==> config.mk <==
export PLATFORM = ihp-sg13g2
export DESIGN_NAME = aurora_tx_block_scheduler_flat
export DESIGN_NICKNAME = d
export VERILOG_FILES = /design/src/rtl/aurora_tx_block_scheduler_if.sv /design/src/rtl/aurora_tx_block_scheduler.sv /design/src/flat_wrapper.sv
export SDC_FILE = /design/constraint.sdc
export NUM_CORES = 1
export LEC_CHECK = 0
export ABC_AREA = 1
export BUFFER_PORTS_ARGS = -buffer_cell sg13g2_buf_4
export CAP_MARGIN = 15
export CORE_MARGIN = 22
export CORE_UTILIZATION = 55
export CTS_CLUSTER_DIAMETER = 120
export CTS_CLUSTER_SIZE = 8
export DETAILED_ROUTE_END_ITERATION = 8
export GPL_TIMING_DRIVEN = 0
export MAX_ROUTING_LAYER = Metal4
export PLACE_DENSITY = 0.89
export RECOVER_POWER = 50
export SETUP_SLACK_MARGIN = 0.5
export SYNTH_ARGS = -nofsm -noshare
export SYNTH_HDL_FRONTEND = slang
export SYNTH_SLANG_ARGS = --single-unit
==> constraint.sdc <==
create_clock -name clk -period 7.96 [get_ports clk]
set_input_delay 2.388 -clock clk [delete_from_list [all_inputs] [get_ports clk]]
set_output_delay 2.388 -clock clk [all_outputs]
set_load 0.01 [all_outputs]
==> src/rtl/aurora_tx_block_scheduler_if.sv <==
// Block-slot interface between the TX block scheduler, the user sources and the 66-to-32 gearbox.
// The scheduler is the master; user logic and the gearbox sit on the slave side.
interface aurora_tx_block_scheduler_if;
  logic        gb_next;
  logic [65:0] data66;
  logic [63:0] tx_data;
  logic        tx_valid;
  logic        tx_ready;
  logic        ctrl_req;
  logic [7:0]  ctrl_btf;
  logic [55:0] ctrl_payload;
  logic        ctrl_ack;
  logic        link_run;
  logic        cc_active;

  modport master (
    input  gb_next, tx_data, tx_valid, ctrl_req, ctrl_btf, ctrl_payload,
    output data66, tx_ready, ctrl_ack, link_run, cc_active
  );

  modport slave (
    output gb_next, tx_data, tx_valid, ctrl_req, ctrl_btf, ctrl_payload,
    input  data66, tx_ready, ctrl_ack, link_run, cc_active
  );
endinterface

==> src/rtl/aurora_tx_block_scheduler.sv <==
// Per-slot arbiter feeding the Aurora 64B/66B TX gearbox: CC insertion > control > data > idle.
// state | meaning
// INIT  | sending the post-reset idle run, user traffic blocked
// RUN   | normal per-slot arbitration
// CC    | remainder of a clock-compensation burst
module aurora_tx_block_scheduler #(
  parameter int          INIT_IDLES = 64,
  parameter int          CC_PERIOD  = 5000,
  parameter int          CC_LEN     = 3,
  parameter logic [65:0] IDLE_WORD  = {2'b10, 8'h78, 56'h0},
  parameter logic [65:0] CC_WORD    = {2'b10, 8'h78, 56'h80_0000_0000_0000}
) (
  input  logic                           clk,
  input  logic                           rst,
  aurora_tx_block_scheduler_if.master    bus
);

  localparam int IW = $clog2(INIT_IDLES + 1);
  localparam int CW = $clog2(CC_PERIOD + 1);
  localparam int BW = $clog2(CC_LEN + 1);
  localparam logic [IW-1:0] IDLE_LAST  = IW'(INIT_IDLES - 1);
  localparam logic [CW-1:0] CC_DUE_CNT = CW'(CC_PERIOD - 1);
  localparam logic [BW-1:0] BURST_LAST = BW'(CC_LEN - 1);

  typedef enum logic [1:0] {
    ST_INIT = 2'd0,
    ST_RUN  = 2'd1,
    ST_CC   = 2'd2
  } state_t;

  state_t        state;
  logic [IW-1:0] idle_cnt;
  logic [CW-1:0] cc_cnt;
  logic [BW-1:0] burst_cnt;
  logic          cc_due;
  logic          ctrl_pend;

  assign cc_due       = (state == ST_RUN) && (cc_cnt == CC_DUE_CNT);
  // The request is still high during its own ack cycle; that is not a new request.
  assign ctrl_pend    = bus.ctrl_req && !bus.ctrl_ack;
  assign bus.tx_ready = bus.gb_next && (state == ST_RUN) && !cc_due && !ctrl_pend;

  always_ff @(posedge clk or posedge rst) begin
    if (rst) begin
      state         <= ST_INIT;
      idle_cnt      <= '0;
      cc_cnt        <= '0;
      burst_cnt     <= '0;
      bus.data66    <= IDLE_WORD;
      bus.ctrl_ack  <= 1'b0;
      bus.link_run  <= 1'b0;
      bus.cc_active <= 1'b0;
    end else begin
      bus.ctrl_ack <= 1'b0;
      if (bus.gb_next) begin
        case (state)
          ST_INIT: begin
            bus.data66    <= IDLE_WORD;
            bus.cc_active <= 1'b0;
            idle_cnt      <= idle_cnt + IW'(1);
            if (idle_cnt == IDLE_LAST) begin
              state        <= ST_RUN;
              bus.link_run <= 1'b1;
            end
          end
          ST_RUN: begin
            if (cc_due) begin
              // Period is measured burst start to burst start, so restart here.
              bus.data66    <= CC_WORD;
              bus.cc_active <= 1'b1;
              cc_cnt        <= '0;
              if (CC_LEN > 1) begin
                state     <= ST_CC;
                burst_cnt <= BW'(1);
              end
            end else begin
              cc_cnt        <= cc_cnt + CW'(1);
              bus.cc_active <= 1'b0;
              if (ctrl_pend) begin
                bus.data66   <= {2'b10, bus.ctrl_btf, bus.ctrl_payload};
                bus.ctrl_ack <= 1'b1;
              end else if (bus.tx_valid) begin
                bus.data66 <= {2'b01, bus.tx_data};
              end else begin
                bus.data66 <= IDLE_WORD;
              end
            end
          end
          ST_CC: begin
            bus.data66    <= CC_WORD;
            bus.cc_active <= 1'b1;
            cc_cnt        <= cc_cnt + CW'(1);
            if (burst_cnt == BURST_LAST) begin
              state     <= ST_RUN;
              burst_cnt <= '0;
            end else begin
              burst_cnt <= burst_cnt + BW'(1);
            end
          end
          default: state <= ST_INIT;
        endcase
      end
    end
  end

endmodule

==> src/flat_wrapper.sv <==
// flat-port wrapper written by rule: the top's interface ports become plain ports
module aurora_tx_block_scheduler_flat 
#(
  parameter int          INIT_IDLES = 64,
  parameter int          CC_PERIOD  = 5000,
  parameter int          CC_LEN     = 3,
  parameter logic [65:0] IDLE_WORD  = {2'b10, 8'h78, 56'h0},
  parameter logic [65:0] CC_WORD    = {2'b10, 8'h78, 56'h80_0000_0000_0000}
)
  (clk, rst, bus_gb_next, bus_tx_data, bus_tx_valid, bus_ctrl_req, bus_ctrl_btf, bus_ctrl_payload, bus_data66, bus_tx_ready, bus_ctrl_ack, bus_link_run, bus_cc_active);
  aurora_tx_block_scheduler_if bus_i ();
  input  logic clk;
  input  logic rst;
  input wire logic [$bits(bus_i.gb_next)-1:0] bus_gb_next;
  input wire logic [$bits(bus_i.tx_data)-1:0] bus_tx_data;
  input wire logic [$bits(bus_i.tx_valid)-1:0] bus_tx_valid;
  input wire logic [$bits(bus_i.ctrl_req)-1:0] bus_ctrl_req;
  input wire logic [$bits(bus_i.ctrl_btf)-1:0] bus_ctrl_btf;
  input wire logic [$bits(bus_i.ctrl_payload)-1:0] bus_ctrl_payload;
  output wire logic [$bits(bus_i.data66)-1:0] bus_data66;
  output wire logic [$bits(bus_i.tx_ready)-1:0] bus_tx_ready;
  output wire logic [$bits(bus_i.ctrl_ack)-1:0] bus_ctrl_ack;
  output wire logic [$bits(bus_i.link_run)-1:0] bus_link_run;
  output wire logic [$bits(bus_i.cc_active)-1:0] bus_cc_active;
  assign bus_i.gb_next = bus_gb_next;
  assign bus_i.tx_data = bus_tx_data;
  assign bus_i.tx_valid = bus_tx_valid;
  assign bus_i.ctrl_req = bus_ctrl_req;
  assign bus_i.ctrl_btf = bus_ctrl_btf;
  assign bus_i.ctrl_payload = bus_ctrl_payload;
  assign bus_data66 = bus_i.data66;
  assign bus_tx_ready = bus_i.tx_ready;
  assign bus_ctrl_ack = bus_i.ctrl_ack;
  assign bus_link_run = bus_i.link_run;
  assign bus_cc_active = bus_i.cc_active;
  aurora_tx_block_scheduler #(.INIT_IDLES(INIT_IDLES), .CC_PERIOD(CC_PERIOD), .CC_LEN(CC_LEN), .IDLE_WORD(IDLE_WORD), .CC_WORD(CC_WORD)) u_core (.clk(clk), .rst(rst), .bus(bus_i));
endmodule
==> ihp-sg13g2_excerpts/config.mk <==
# Some lines of ihp-sg13g2/config.mk
# A value set with ?= is a default, which the design's own settings replace.
export DONT_USE_CELLS += \
sg13g2_lgcp_1 \
sg13g2_sighold \
sg13g2_slgcp_1 \
sg13g2_dfrbp_2
export CORE_MARGIN ?= 17.5
export PLACE_DENSITY ?= 0.65
export MIN_ROUTING_LAYER    ?= Metal2
export MAX_ROUTING_LAYER    ?= Metal5
==> ihp-sg13g2_excerpts/tech.lef <==
# Some lines of ihp-sg13g2/lef/sg13g2_tech.lef
LAYER Metal2
  TYPE ROUTING ;
  DIRECTION VERTICAL ;
  PITCH 0.48 ;
  WIDTH 0.20 ;
END Metal2
LAYER Metal3
  TYPE ROUTING ;
  DIRECTION HORIZONTAL ;
  PITCH 0.42 ;
  WIDTH 0.20 ;
END Metal3
LAYER Metal4
  TYPE ROUTING ;
  DIRECTION VERTICAL ;
  PITCH 0.48 ;
  WIDTH 0.20 ;
END Metal4
LAYER Metal5
  TYPE ROUTING ;
  DIRECTION HORIZONTAL ;
  PITCH 0.42 ;
  WIDTH 0.20 ;
END Metal5
# Some lines of ihp-sg13g2/lef/sg13g2_stdcell.lef
SITE CoreSite
  CLASS CORE ;
  SIZE 0.48 BY 3.78 ;
END CoreSite
==> ihp-sg13g2_excerpts/setRC.tcl <==
# Some lines of ihp-sg13g2/setRC.tcl
# Resistance in kohm and capacitance in pF, per um of wire. Final timing uses extracted values instead.
set_layer_rc -layer Metal2 -resistance 2.53519E-03 -capacitance 1.69121E-04
set_layer_rc -layer Metal3 -resistance 1.54329E-03 -capacitance 1.82832E-04
set_layer_rc -layer Metal4 -resistance 6.31424E-04 -capacitance 1.66454E-04
set_layer_rc -layer Metal5 -resistance 6.84051E-04 -capacitance 8.57431E-05
set_wire_rc -signal -resistance 2.07259E-03 -capacitance 1.73072E-04
set_wire_rc -clock -resistance 2.48603E-03 -capacitance 1.44812E-04
==> ihp-sg13g2_excerpts/cells.lib <==
/* Parts of the Liberty data used for synthesis and timing (excerpt, values as in the source).
   Cells: for some kinds of gate, the type with the most instances after synthesis of the first run.
   It also covers part of the worst setup path after layout of the first run. Some of that path's
   arcs have their delay table, with only the index points near the path's slews and loads. The
   other tables are samples, cut to their first index points. Other cells, attributes and tables are
   omitted. */
/* ihp-sg13g2/lib/sg13g2_stdcell_typ_1p20V_25C.lib */
library (sg13g2_stdcell_typ_1p20V_25C) {
  delay_model : table_lookup;
  capacitive_load_unit (1,pf);
  leakage_power_unit : "1pW";
  time_unit : "1ns";
  voltage_unit : "1V";
  nom_temperature : 25;
  nom_voltage : 1.2;
  operating_conditions (sg13g2_stdcell_typ_1p20V_25C) {
    process : 1;
    temperature : 25;
    voltage : 1.2;
  }
  lu_table_template (TIMING_DELAY_7x7ds1) {
    variable_1 : input_net_transition;
    variable_2 : total_output_net_capacitance;
  }
  power_lut_template (passive_POWER_7x1ds1) {
    variable_1 : input_transition_time;
  }
  cell (sg13g2_buf_1) {
    area : 7.2576;
    cell_leakage_power : 110.317;
    pin (X) {
      direction : "output";
      function : "A";
      max_capacitance : 0.3;
      timing () {
        related_pin : "A";
        timing_sense : positive_unate;
        timing_type : combinational;
        cell_rise (TIMING_DELAY_7x7ds1) {
          index_1 ("0.0186, 0.0966");
          index_2 ("0.0234, 0.039");
          values ( \
            "0.115315, 0.158891", \
            "0.149228, 0.192875" \
          );
        }
      }
    }
    pin (A) {
      direction : "input";
      capacitance : 0.00226339;
      rise_capacitance : 0.00229273;
      fall_capacitance : 0.00223405;
    }
  }
  cell (sg13g2_buf_4) {
    area : 14.5152;
    pin (X) {
      direction : "output";
      function : "A";
      max_capacitance : 1.2;
      timing () {
        related_pin : "A";
        timing_sense : positive_unate;
        timing_type : combinational;
        cell_rise (TIMING_DELAY_7x7ds1) {
          index_1 ("0.0186, 0.0966, 0.174");
          index_2 ("0.001, 0.0936");
          values ( \
            "0.0708627, 0.146472", \
            "0.112562, 0.189354", \
            "0.142069, 0.221334" \
          );
        }
      }
    }
    pin (A) {
      direction : "input";
      capacitance : 0.00370215;
      rise_capacitance : 0.0038592;
      fall_capacitance : 0.00354511;
    }
  }
  cell (sg13g2_dfrbpq_1) {
    area : 48.9888;
    cell_leakage_power : 510.516;
    pin (Q) {
      direction : "output";
      function : "IQ";
      max_capacitance : 0.3;
    }
    pin (CLK) {
      direction : "input";
      capacitance : 0.00276968;
      rise_capacitance : 0.00296935;
      fall_capacitance : 0.00253673;
      internal_power () {
        rise_power (passive_POWER_7x1ds1) {
          index_1 ("0.0186, 0.0966");
          values ( \
            "0.0110468, 0.0106605" \
          );
        }
      }
    }
    pin (D) {
      direction : "input";
      capacitance : 0.00141962;
      rise_capacitance : 0.00140953;
      fall_capacitance : 0.00142972;
    }
    pin (RESET_B) {
      direction : "input";
      capacitance : 0.00508666;
      rise_capacitance : 0.00509659;
      fall_capacitance : 0.00507838;
    }
    ff (IQ,IQN) {
      clear : "RESET_B'";
      clocked_on : "CLK";
      next_state : "D";
    }
  }
  cell (sg13g2_inv_1) {
    area : 5.4432;
    cell_leakage_power : 63.0032;
    pin (Y) {
      direction : "output";
      function : "!(A)";
      max_capacitance : 0.3;
    }
    pin (A) {
      direction : "input";
      capacitance : 0.00286745;
      rise_capacitance : 0.0029192;
      fall_capacitance : 0.00281571;
    }
  }
  cell (sg13g2_nand2_1) {
    area : 7.2576;
    cell_leakage_power : 81.2456;
    pin (Y) {
      direction : "output";
      function : "!(A*B)";
      max_capacitance : 0.3;
      timing () {
        related_pin : "B";
        timing_sense : negative_unate;
        timing_type : combinational;
        cell_fall (TIMING_DELAY_7x7ds1) {
          index_1 ("0.0186, 0.0966, 0.174");
          index_2 ("0.001, 0.0234");
          values ( \
            "0.0350609, 0.128175", \
            "0.0596944, 0.16506", \
            "0.0739712, 0.196359" \
          );
        }
      }
    }
    pin (A) {
      direction : "input";
      capacitance : 0.00288593;
      rise_capacitance : 0.00292764;
      fall_capacitance : 0.00284422;
    }
    pin (B) {
      direction : "input";
      capacitance : 0.00297812;
      rise_capacitance : 0.00309603;
      fall_capacitance : 0.0028602;
    }
  }
  cell (sg13g2_nor2_1) {
    area : 7.2576;
    pin (Y) {
      direction : "output";
      function : "!(A+B)";
      max_capacitance : 0.3;
      timing () {
        related_pin : "B";
        timing_sense : negative_unate;
        timing_type : combinational;
        cell_rise (TIMING_DELAY_7x7ds1) {
          index_1 ("0.0186, 0.0966");
          index_2 ("0.001, 0.0234");
          values ( \
            "0.0354437, 0.167884", \
            "0.0583183, 0.203188" \
          );
        }
      }
    }
    pin (A) {
      direction : "input";
      capacitance : 0.00304068;
      rise_capacitance : 0.00301218;
      fall_capacitance : 0.00306918;
    }
    pin (B) {
      direction : "input";
      capacitance : 0.00291906;
      rise_capacitance : 0.00299277;
      fall_capacitance : 0.00284534;
    }
  }
  cell (sg13g2_nor2b_1) {
    area : 9.072;
    cell_leakage_power : 130.258;
    pin (Y) {
      direction : "output";
      function : "!(A+!B_N)";
      max_capacitance : 0.3;
    }
    pin (A) {
      direction : "input";
      capacitance : 0.00292348;
      rise_capacitance : 0.00299738;
      fall_capacitance : 0.00284958;
    }
    pin (B_N) {
      direction : "input";
      capacitance : 0.00226593;
      rise_capacitance : 0.00229613;
      fall_capacitance : 0.00223574;
    }
  }
}
Cells and area after synthesis of the first run, for the excerpt's cell types
Instances and area: nand2_1 (count 209, area of all instances 1516.8 um^2); dfrbpq_1 (count 93, area of all instances 4556.0 um^2); inv_1 (count 86, area of all instances 468.1 um^2); nor2b_1 (count 70, area of all instances 635.0 um^2); nor2_1 (count 20, area of all instances 145.2 um^2); buf_1 (count 14, area of all instances 101.6 um^2); buf_4 (count 1, area of all instances 14.5 um^2); other types (14) (count 135, area of all instances 1420.7 um^2); all cells (count 628, area of all instances 8857.9 um^2).

Slew, load and delay along the final worst setup path of the first run
With extracted wires. A load is pins plus wire; the timer also models wire resistance, so a delay can differ from the table's value at that load.

Path type: input to output. Input arrival: 2.3880 ns.

Arc by arc: buf_1 (arc A -> X, transitions rise -> rise, input wire delay 0.0001 ns, input transition 0.0003 ns, fanout 6, load 0.0254 pF, cell delay 0.1129 ns); nand2_1 (arc B -> Y, transitions rise -> fall, input wire delay 0.0003 ns, input transition 0.1095 ns, fanout 2, load 0.0074 pF, cell delay 0.0931 ns); nor2_1 (arc B -> Y, transitions fall -> rise, input wire delay 0.0000 ns, input transition 0.0610 ns, fanout 1, load 0.0052 pF, cell delay 0.0740 ns); buf_4 (arc A -> X, transitions rise -> rise, input wire delay 0.0000 ns, input transition 0.0663 ns, fanout 1, load 0.0124 pF, cell delay 0.1057 ns).

Arrival time: 2.7744 ns. Data required time: 5.5720 ns. Path slack: 2.7976 ns.

==> results of run 1 <==
[where the power goes]
part,internal (mW),switching [mW]
logic,0.128,0.119
registers,0.743,0.0337
clock network,0.153,0.118
[critical path: stages]
cell     delay, ns
buf_1         0.11
nand2_1       0.09
nor2_1        0.07
buf_4         0.11
[cells by family (layout without fill, tap and decap cells)]
group           count (synthesis)  count (layout)  synth area share (%)
flops                          93              93                  51.4
simple gates                  390             390                  35.4
xor+xnor                       14              14                  2.29
compound gates                 15              15                  1.58
buf+inv                       116             381                  9.26
[metal layers]
metal | share of wire (%) | up-vias | track usage (%)
Metal5 | 0 | - | -
Metal4 | 5.5 | 0 | 0.754
Metal3 | 41 | 167 | 16.2
Metal2 | 53 | 2264 | 30.8
Metal1 | - | 2508 | -
[metrics by stage]
| stage | std cells | instance area (um^2) | total power, mW | hold slack (ns) | utilization, % |
|---|---|---|---|---|---|
| 2_1_floorplan | 628 | 8860 | 0.898 | 0.260 | - |
| 3_3_place_gp | 829 | 11800 | 1.02 | 0.271 | 74.5 |
| 3_5_place_dp | 873 | 12100 | 1.03 | 0.281 | 76.5 |
| 4_1_cts | 893 | 12500 | 1.30 | 0.291 | 79.1 |
| 5_1_grt | 893 | 12400 | 1.34 | 0.302 | 78.4 |
| 6_report | 893 | 12400 | 1.29 | 0.289 | 78.4 |
[flip-flops by register name (all words and copies together) (netlist names)]
name,cells
u_core.idle_cnt,7
u_core.burst_cnt,2
u_core.bus.data66,66
u_core.bus.ctrl_ack,1
u_core.cc_cnt,13
u_core.state,2
u_core.bus.cc_active,1
u_core.bus.link_run,1
[synth_stat cells]
| cell | instances | area, um^2 |
|---|---|---|
| buf_1 | 14 | 102 |
| nand3b_1 | 2 | 25.4 |
| buf_8 | 7 | 165 |
| dfrbpq_1 | 93 | 4560 |
| o21ai_1 | 7 | 63.5 |
| nor2_2 | 3 | 32.7 |
| a21oi_1 | 7 | 63.5 |
| xor2_1 | 3 | 43.5 |
| nand2b_1 | 4 | 36.3 |
| xnor2_1 | 11 | 160 |
| buf_2 | 7 | 63.5 |
| inv_1 | 86 | 468 |
| buf_4 | 1 | 14.5 |
| nor2b_1 | 70 | 635 |
| nand2_2 | 2 | 21.8 |
| a21o_1 | 1 | 12.7 |
| inv_2 | 1 | 7.26 |
| nor2_1 | 20 | 145 |
| nor3_1 | 69 | 626 |
| nand2_1 | 209 | 1520 |
| nand3_1 | 11 | 99.8 |
[worst max path at each step]
| stage | cells after the start | from | slack (ns) | to |
|---|---|---|---|---|
| after CTS | 4 | bus_ctrl_req | 2.80 | bus_tx_ready |
| after detailed placement | 4 | bus_ctrl_req | 2.80 | bus_tx_ready |
| after global placement | 4 | bus_ctrl_req | 2.83 | bus_tx_ready |
| after floorplan | 3 | bus_gb_next | 2.95 | bus_tx_ready |
| final | 4 | bus_gb_next | 2.80 | bus_tx_ready |
| after global routing | 4 | bus_gb_next | 2.73 | bus_tx_ready |
[final cells by class]
type | instances | area, um^2 | area share, %
plain buffers | 29 | 305 | 2.46
repair buffers | 245 | 3180 | 25.6
flip-flops and latches | 93 | 4560 | 36.8
inverters | 87 | 475 | 3.84
clock buffers | 17 | 392 | 3.16
clock inverters | 3 | 16.3 | 0.132
multi-input cells | 419 | 3470 | 28.0
==> results.py, run 1 <==
metrics = {
    "status": {
        "outcome": "complete, but fails checks",
        "violations": "max-fanout violations",
    },
    "synthesis": {
        "syn_area_per_cell_um2": 14.1,
        "ys_types": 21,
        "synth-seq-cells": 93,
        "synth_seq_area_share_pct": 51.4,
        "syn_nets": 761,
        "synth_cells": 628,
        "synth_area_um2": 8860,
        "ys_warn_count": 1,
    },
    "clocking": {
        "cts_buffer_depth": 2,
        "cts_made_buffers": 17,
        "clock-sinks": 93,
        "cts-htree-levels": 4,
        "post_cts_resized": 0,
        "clk_pin_slew_worst_paths_ns": 0.03,
        "cts_tree": "built",
        "postCtsHoldBufs": 0,
        "cts_setup_buffers": 0,
        "cts_root_buffer": "buf_4",
        "clock_latency_ns": 0.34,
    },
    "grt": {
        "grt_pass1_wl_mm": 36.9,
        "grt-ovfl-total": 0,
        "grt_max_degree": 17,
        "grt_use_total_pct": 15.9,
        "antenna_found_initial": 0,
        "first_global_vias": 4989,
    },
    "drt": {
        "metal3WireLength_mm": 10.1,
        "drc": 0,
        "metal4_length_mm": 1.35,
        "drt_iter0_markers": 197,
        "wirelength_mm": 24.4,
        "wirelength_metal2_mm": 13.0,
        "dr.pass1.iters": 4,
        "via_per_inst": 5.53,
        "via_count": 4939,
        "ant_nets": 0,
        "wire_per_inst_um": 27.3,
    },
    "floorplanning": {
        "core-area_um2": 15800,
        "die_h_um": 171,
        "fp.dieW_um": 171,
        "rows": 33,
        "io_pins": 203,
        "start_util_pct": 56.0,
        "die_area_um2": 29200,
        "num_tap_cells": 0,
    },
    "min_path": {
        "hold_start": "u_core.idle_cnt[6]",
        "min_path_cells": 1,
        "hp-class": "flip-flop to flip-flop",
        "hold_path_end": "u_core.idle_cnt[6]",
    },
    "final_layout": {
        "n_antenna_cell": 0,
        "final_common_cell": "nand2_1",
        "final_cell_mix": "nand2_1 (210), buf_4 (188), dfrbpq_1 (93), inv_1 (89), nor2b_1 (70)",
        "area_growth_pct": 39.9,
        "nets": 1025,
        "fillCellCount": 710,
        "drive_gt1_share_pct": 24.5,
    },
    "sta": {
        "fin_tns_setup_ns": 0,
        "slew_violations": 0,
        "skew_ns": 0.00447,
        "rsz0062_at_grt": "no",
        "drv_fanout": 1,
        "min_period_ns": 5.16,
        "fmax_ghz": 0.194,
        "tightest_slew_ns": 0.306,
        "slew_headroom_pct": 87.8,
        "post-route-period-util_pct": 64.9,
        "setup_violations": 0,
        "hold_viol": 0,
        "setup_ws_ns": 2.80,
    },
    "place": {
        "place_congestion": 0.763,
        "port_buffers": 201,
        "hpwl_mm": 19.8,
        "pre_cts_ws_ns": 2.80,
    },
    "worst_setup_path": {
        "r2r_end": "u_core.bus.data66[25]",
        "reg2reg_from": "u_core.state[0]",
        "crit_path_end_kind": "output port",
        "cp.required_ns": 5.57,
        "critPathMaxFanout": 6,
        "path_class": "input port to output port",
        "arrival_ns": 2.77,
        "reg2reg_depth": 15,
        "reg2reg_slack_ns": 6.18,
        "start_kind": "input port",
    },
    "pwr": {
        "ir_drop_uv": 3180,
        "p_leak_nw": 313,
        "powerDensity_nw_per_um2": 104,
    },
    "job": {
        "drv_cap": 0,
    },
}
No activity file was read; power rests on OpenSTA's default activity.
==> run 2, diff against run 1 <==
ABC_AREA = 0   (was 1)
CORE_UTILIZATION = 46   (was 55)
PLACE_DENSITY = 0.8   (was 0.89)
clock period = 4.7 ns   (was 7.96 ns; I/O delays follow)
==> run 2 against run 1 <==
- the run still ends with max-fanout violations unresolved
- sequential power up 58%
- setup slack got worse by 2.3 ns
- core utilization is 12 points lower
- via count is 6.5% lower
- cell area shrank 0.81%
- die area grew 13%
- critical path type unchanged
==> results.py, run 2 <==
metrics = {
    "status": {
        "outcome": "complete, but fails checks",
        "violations": "max-fanout violations",
    },
    "sta": {
        "post-route-period-util_pct": 90.3,
        "slew_headroom_pct": 77.9,
        "setup_violations": 0,
        "rsz0062_at_grt": "no",
        "tightest_slew_ns": 0.555,
        "fin_tns_setup_ns": 0,
        "drv_fanout": 1,
        "slew_violations": 0,
        "skew_ns": 0.00444,
        "setup_ws_ns": 0.457,
        "hold_viol": 0,
        "fmax_ghz": 0.236,
        "min_period_ns": 4.24,
    },
    "worst_setup_path": {
        "path_cells": "buf_1 > nor2b_1 > nand2_1 > a21o_1 > buf_1 > buf_1 > buf_2 > buf_8 > buf_1 > nor2_1 > buf_4",
        "cp.required_ns": 3.29,
        "path_common_cell": "buf_1",
        "critPathMaxFanout": 8,
        "cp_slowest_cell": "nor2b_1",
        "slowest_delay_ns": 0.18,
        "crit_path_end_kind": "output port",
        "reg2reg_slack_ns": 2.90,
        "critPathBufInv": 7,
        "path_class": "input port to output port",
        "cp_top_family": "buffers and inverters",
        "start_kind": "input port",
        "arrival_ns": 2.83,
    },
    "clocking": {
        "cts_root_buffer": "buf_4",
        "clock-sinks": 93,
        "cts-htree-levels": 4,
        "clk_pin_slew_worst_paths_ns": 0.04,
        "post_cts_resized": 0,
        "cts_tree": "built",
        "clock_latency_ns": 0.34,
        "cts_setup_buffers": 0,
        "cts_made_buffers": 17,
        "cts_buffer_depth": 2,
        "postCtsHoldBufs": 0,
    },
    "final_layout": {
        "area_growth_pct": 41.8,
        "regMostFlops": "u_core.bus.data66",
        "final_cell_mix": "buf_4 (200), dfrbpq_1 (93), buf_1 (80), nand2_1 (79), o21ai_1 (74)",
        "fillCellCount": 909,
        "reg.largest.list": "u_core.bus.data66 (66), u_core.cc_cnt (13), u_core.idle_cnt (7)",
        "largest_reg_flops": 66,
        "utilization_pct": 66.0,
        "nets": 917,
        "final_common_cell": "buf_4",
        "drive_gt1_share_pct": 29.8,
        "fin_area_um2": 12300,
        "n_antenna_cell": 0,
    },
    "pwr": {
        "ir_drop_uv": 2110,
        "powerDensity_nw_per_um2": 162,
        "p_leak_nw": 499,
    },
    "drt": {
        "drt_iter0_markers": 217,
        "highest_layer": "Metal4",
        "ant_nets": 0,
        "metal3WireLength_mm": 10.6,
        "drc": 0,
        "wire_per_inst_um": 30.7,
        "metal4_length_um": 663,
        "dr.pass1.iters": 4,
        "wirelength_metal2_mm": 12.8,
        "wirelength_mm": 24.1,
        "via_count": 4618,
        "via_per_inst": 5.88,
    },
    "job": {
        "drv_cap": 0,
    },
    "place": {
        "hpwl_mm": 20.6,
        "pre_cts_ws_ns": 0.572,
        "dpl-instance-area_um2": 12000,
        "port_buffers": 201,
        "place_congestion": 0.788,
    },
    "grt": {
        "grt_pass1_wl_mm": 36.2,
        "first_global_vias": 4921,
        "grt_use_total_pct": 13.6,
        "antenna_found_initial": 0,
        "grt-ovfl-total": 0,
        "grt_max_degree": 17,
    },
    "floorplanning": {
        "io_pins": 203,
        "start_util_pct": 46.6,
        "die_area_um2": 32900,
        "core-area_um2": 18600,
        "die_h_um": 181,
        "rows": 36,
        "num_tap_cells": 0,
        "fp.dieW_um": 181,
    },
    "synthesis": {
        "yosys-top-cells-area": "dfrbpq_1 (53%), and3_1 (8.6%), o21ai_1 (7.7%)",
        "ys_warn_count": 1,
        "yosysMostFrequentCell": "dfrbpq_1",
        "ys.flop_type": "dfrbpq_1",
        "syn_nets": 644,
        "ys_types": 32,
        "synth_cells": 511,
        "synth_top_cell_area_share_pct": 52.6,
        "syn_area_per_cell_um2": 17.0,
        "synth_seq_area_share_pct": 52.6,
        "synth-seq-cells": 93,
        "synth_area_um2": 8670,
        "synthTopCellsByCount": "dfrbpq_1 (93), nand2_1 (79), o21ai_1 (74), a21oi_1 (67), and3_1 (59)",
        "synth_top_area_cell": "dfrbpq_1",
    },
    "min_path": {
        "hp-class": "flip-flop to flip-flop",
    },
}
-- run 2: cell count changes after synthesis, sizes merged, moves of 60 or more --
cell   before  now
nand2     211   79
inv        87   14
o21ai       7   74
nor3       69    4
nor2b      70    8
a21oi       7   67
-- run 2: stage by stage --
step	instances	total power [mW]	hold slack [ns]
finish	785	1.99	0.279
detailed placement	765	1.56	0.280
floorplan	511	1.37	0.258
CTS	785	2.01	0.290
global route	785	2.06	0.293
global placement	712	1.54	0.268
-- run 2: worst reg2reg max path, delay by kind of cell (launching register included) --
kind | cells | stage delay (ns)
buffers and inverters | 8 | 1.21
and+or+nand+nor | 1 | 0.11
AOI/OAI and AO/OA | 2 | 0.18
DFF | 1 | 0.19
-- run 2: report_power, final --
group          internal (mW)  switching [mW]
Clock                  0.259           0.191
Combinational          0.175           0.143
Sequential              1.18          0.0426
-- run 2: kinds of logic (layout without fill, tap and decap cells) --
family / Yosys count / count (layout) / share of synthesized area [%]
flops: 93 / 93 / 52.6
simple gates: 196 / 196 / 21.9
xor+xnor: 18 / 18 / 3.01
mux: 1 / 1 / 0.209
buf+inv: 57 / 331 / 6.84
compound gates: 146 / 146 / 15.4
-- run 2: per-layer routing --
layer,vias up,GRT usage (%)
Metal1,2377,-
Metal2,2119,25.1
Metal3,122,15.3
Metal4,0,0.0956
Metal5,-,-
-- run 2: path summary, 6_finish.rpt --
check                                     from                    end  cells past startpoint
min in group asynchronous                  rst  u_core.bus.data66[22]                      3
min                        u_core.bus.link_run    u_core.bus.link_run                      1
max reg2reg                    u_core.state[0]  u_core.bus.data66[30]                     11
min reg2reg                u_core.bus.link_run    u_core.bus.link_run                      1
max in group asynchronous                  rst  u_core.bus.data66[33]                      5
max                                bus_gb_next           bus_tx_ready                     11
-- run 2: area by class of cell --
class                           count  area (um^2)  share of cell area (%)
Clock buffer                       17          392                    3.19
Multi-Input combinational cell    361         3500                    28.5
Timing Repair Buffer              254         3280                    26.7
Buffer                             43          468                    3.81
Inverter                           14         76.2                   0.620
Sequential cell                    93         4560                    37.1
Clock inverter                      3         16.3                   0.133
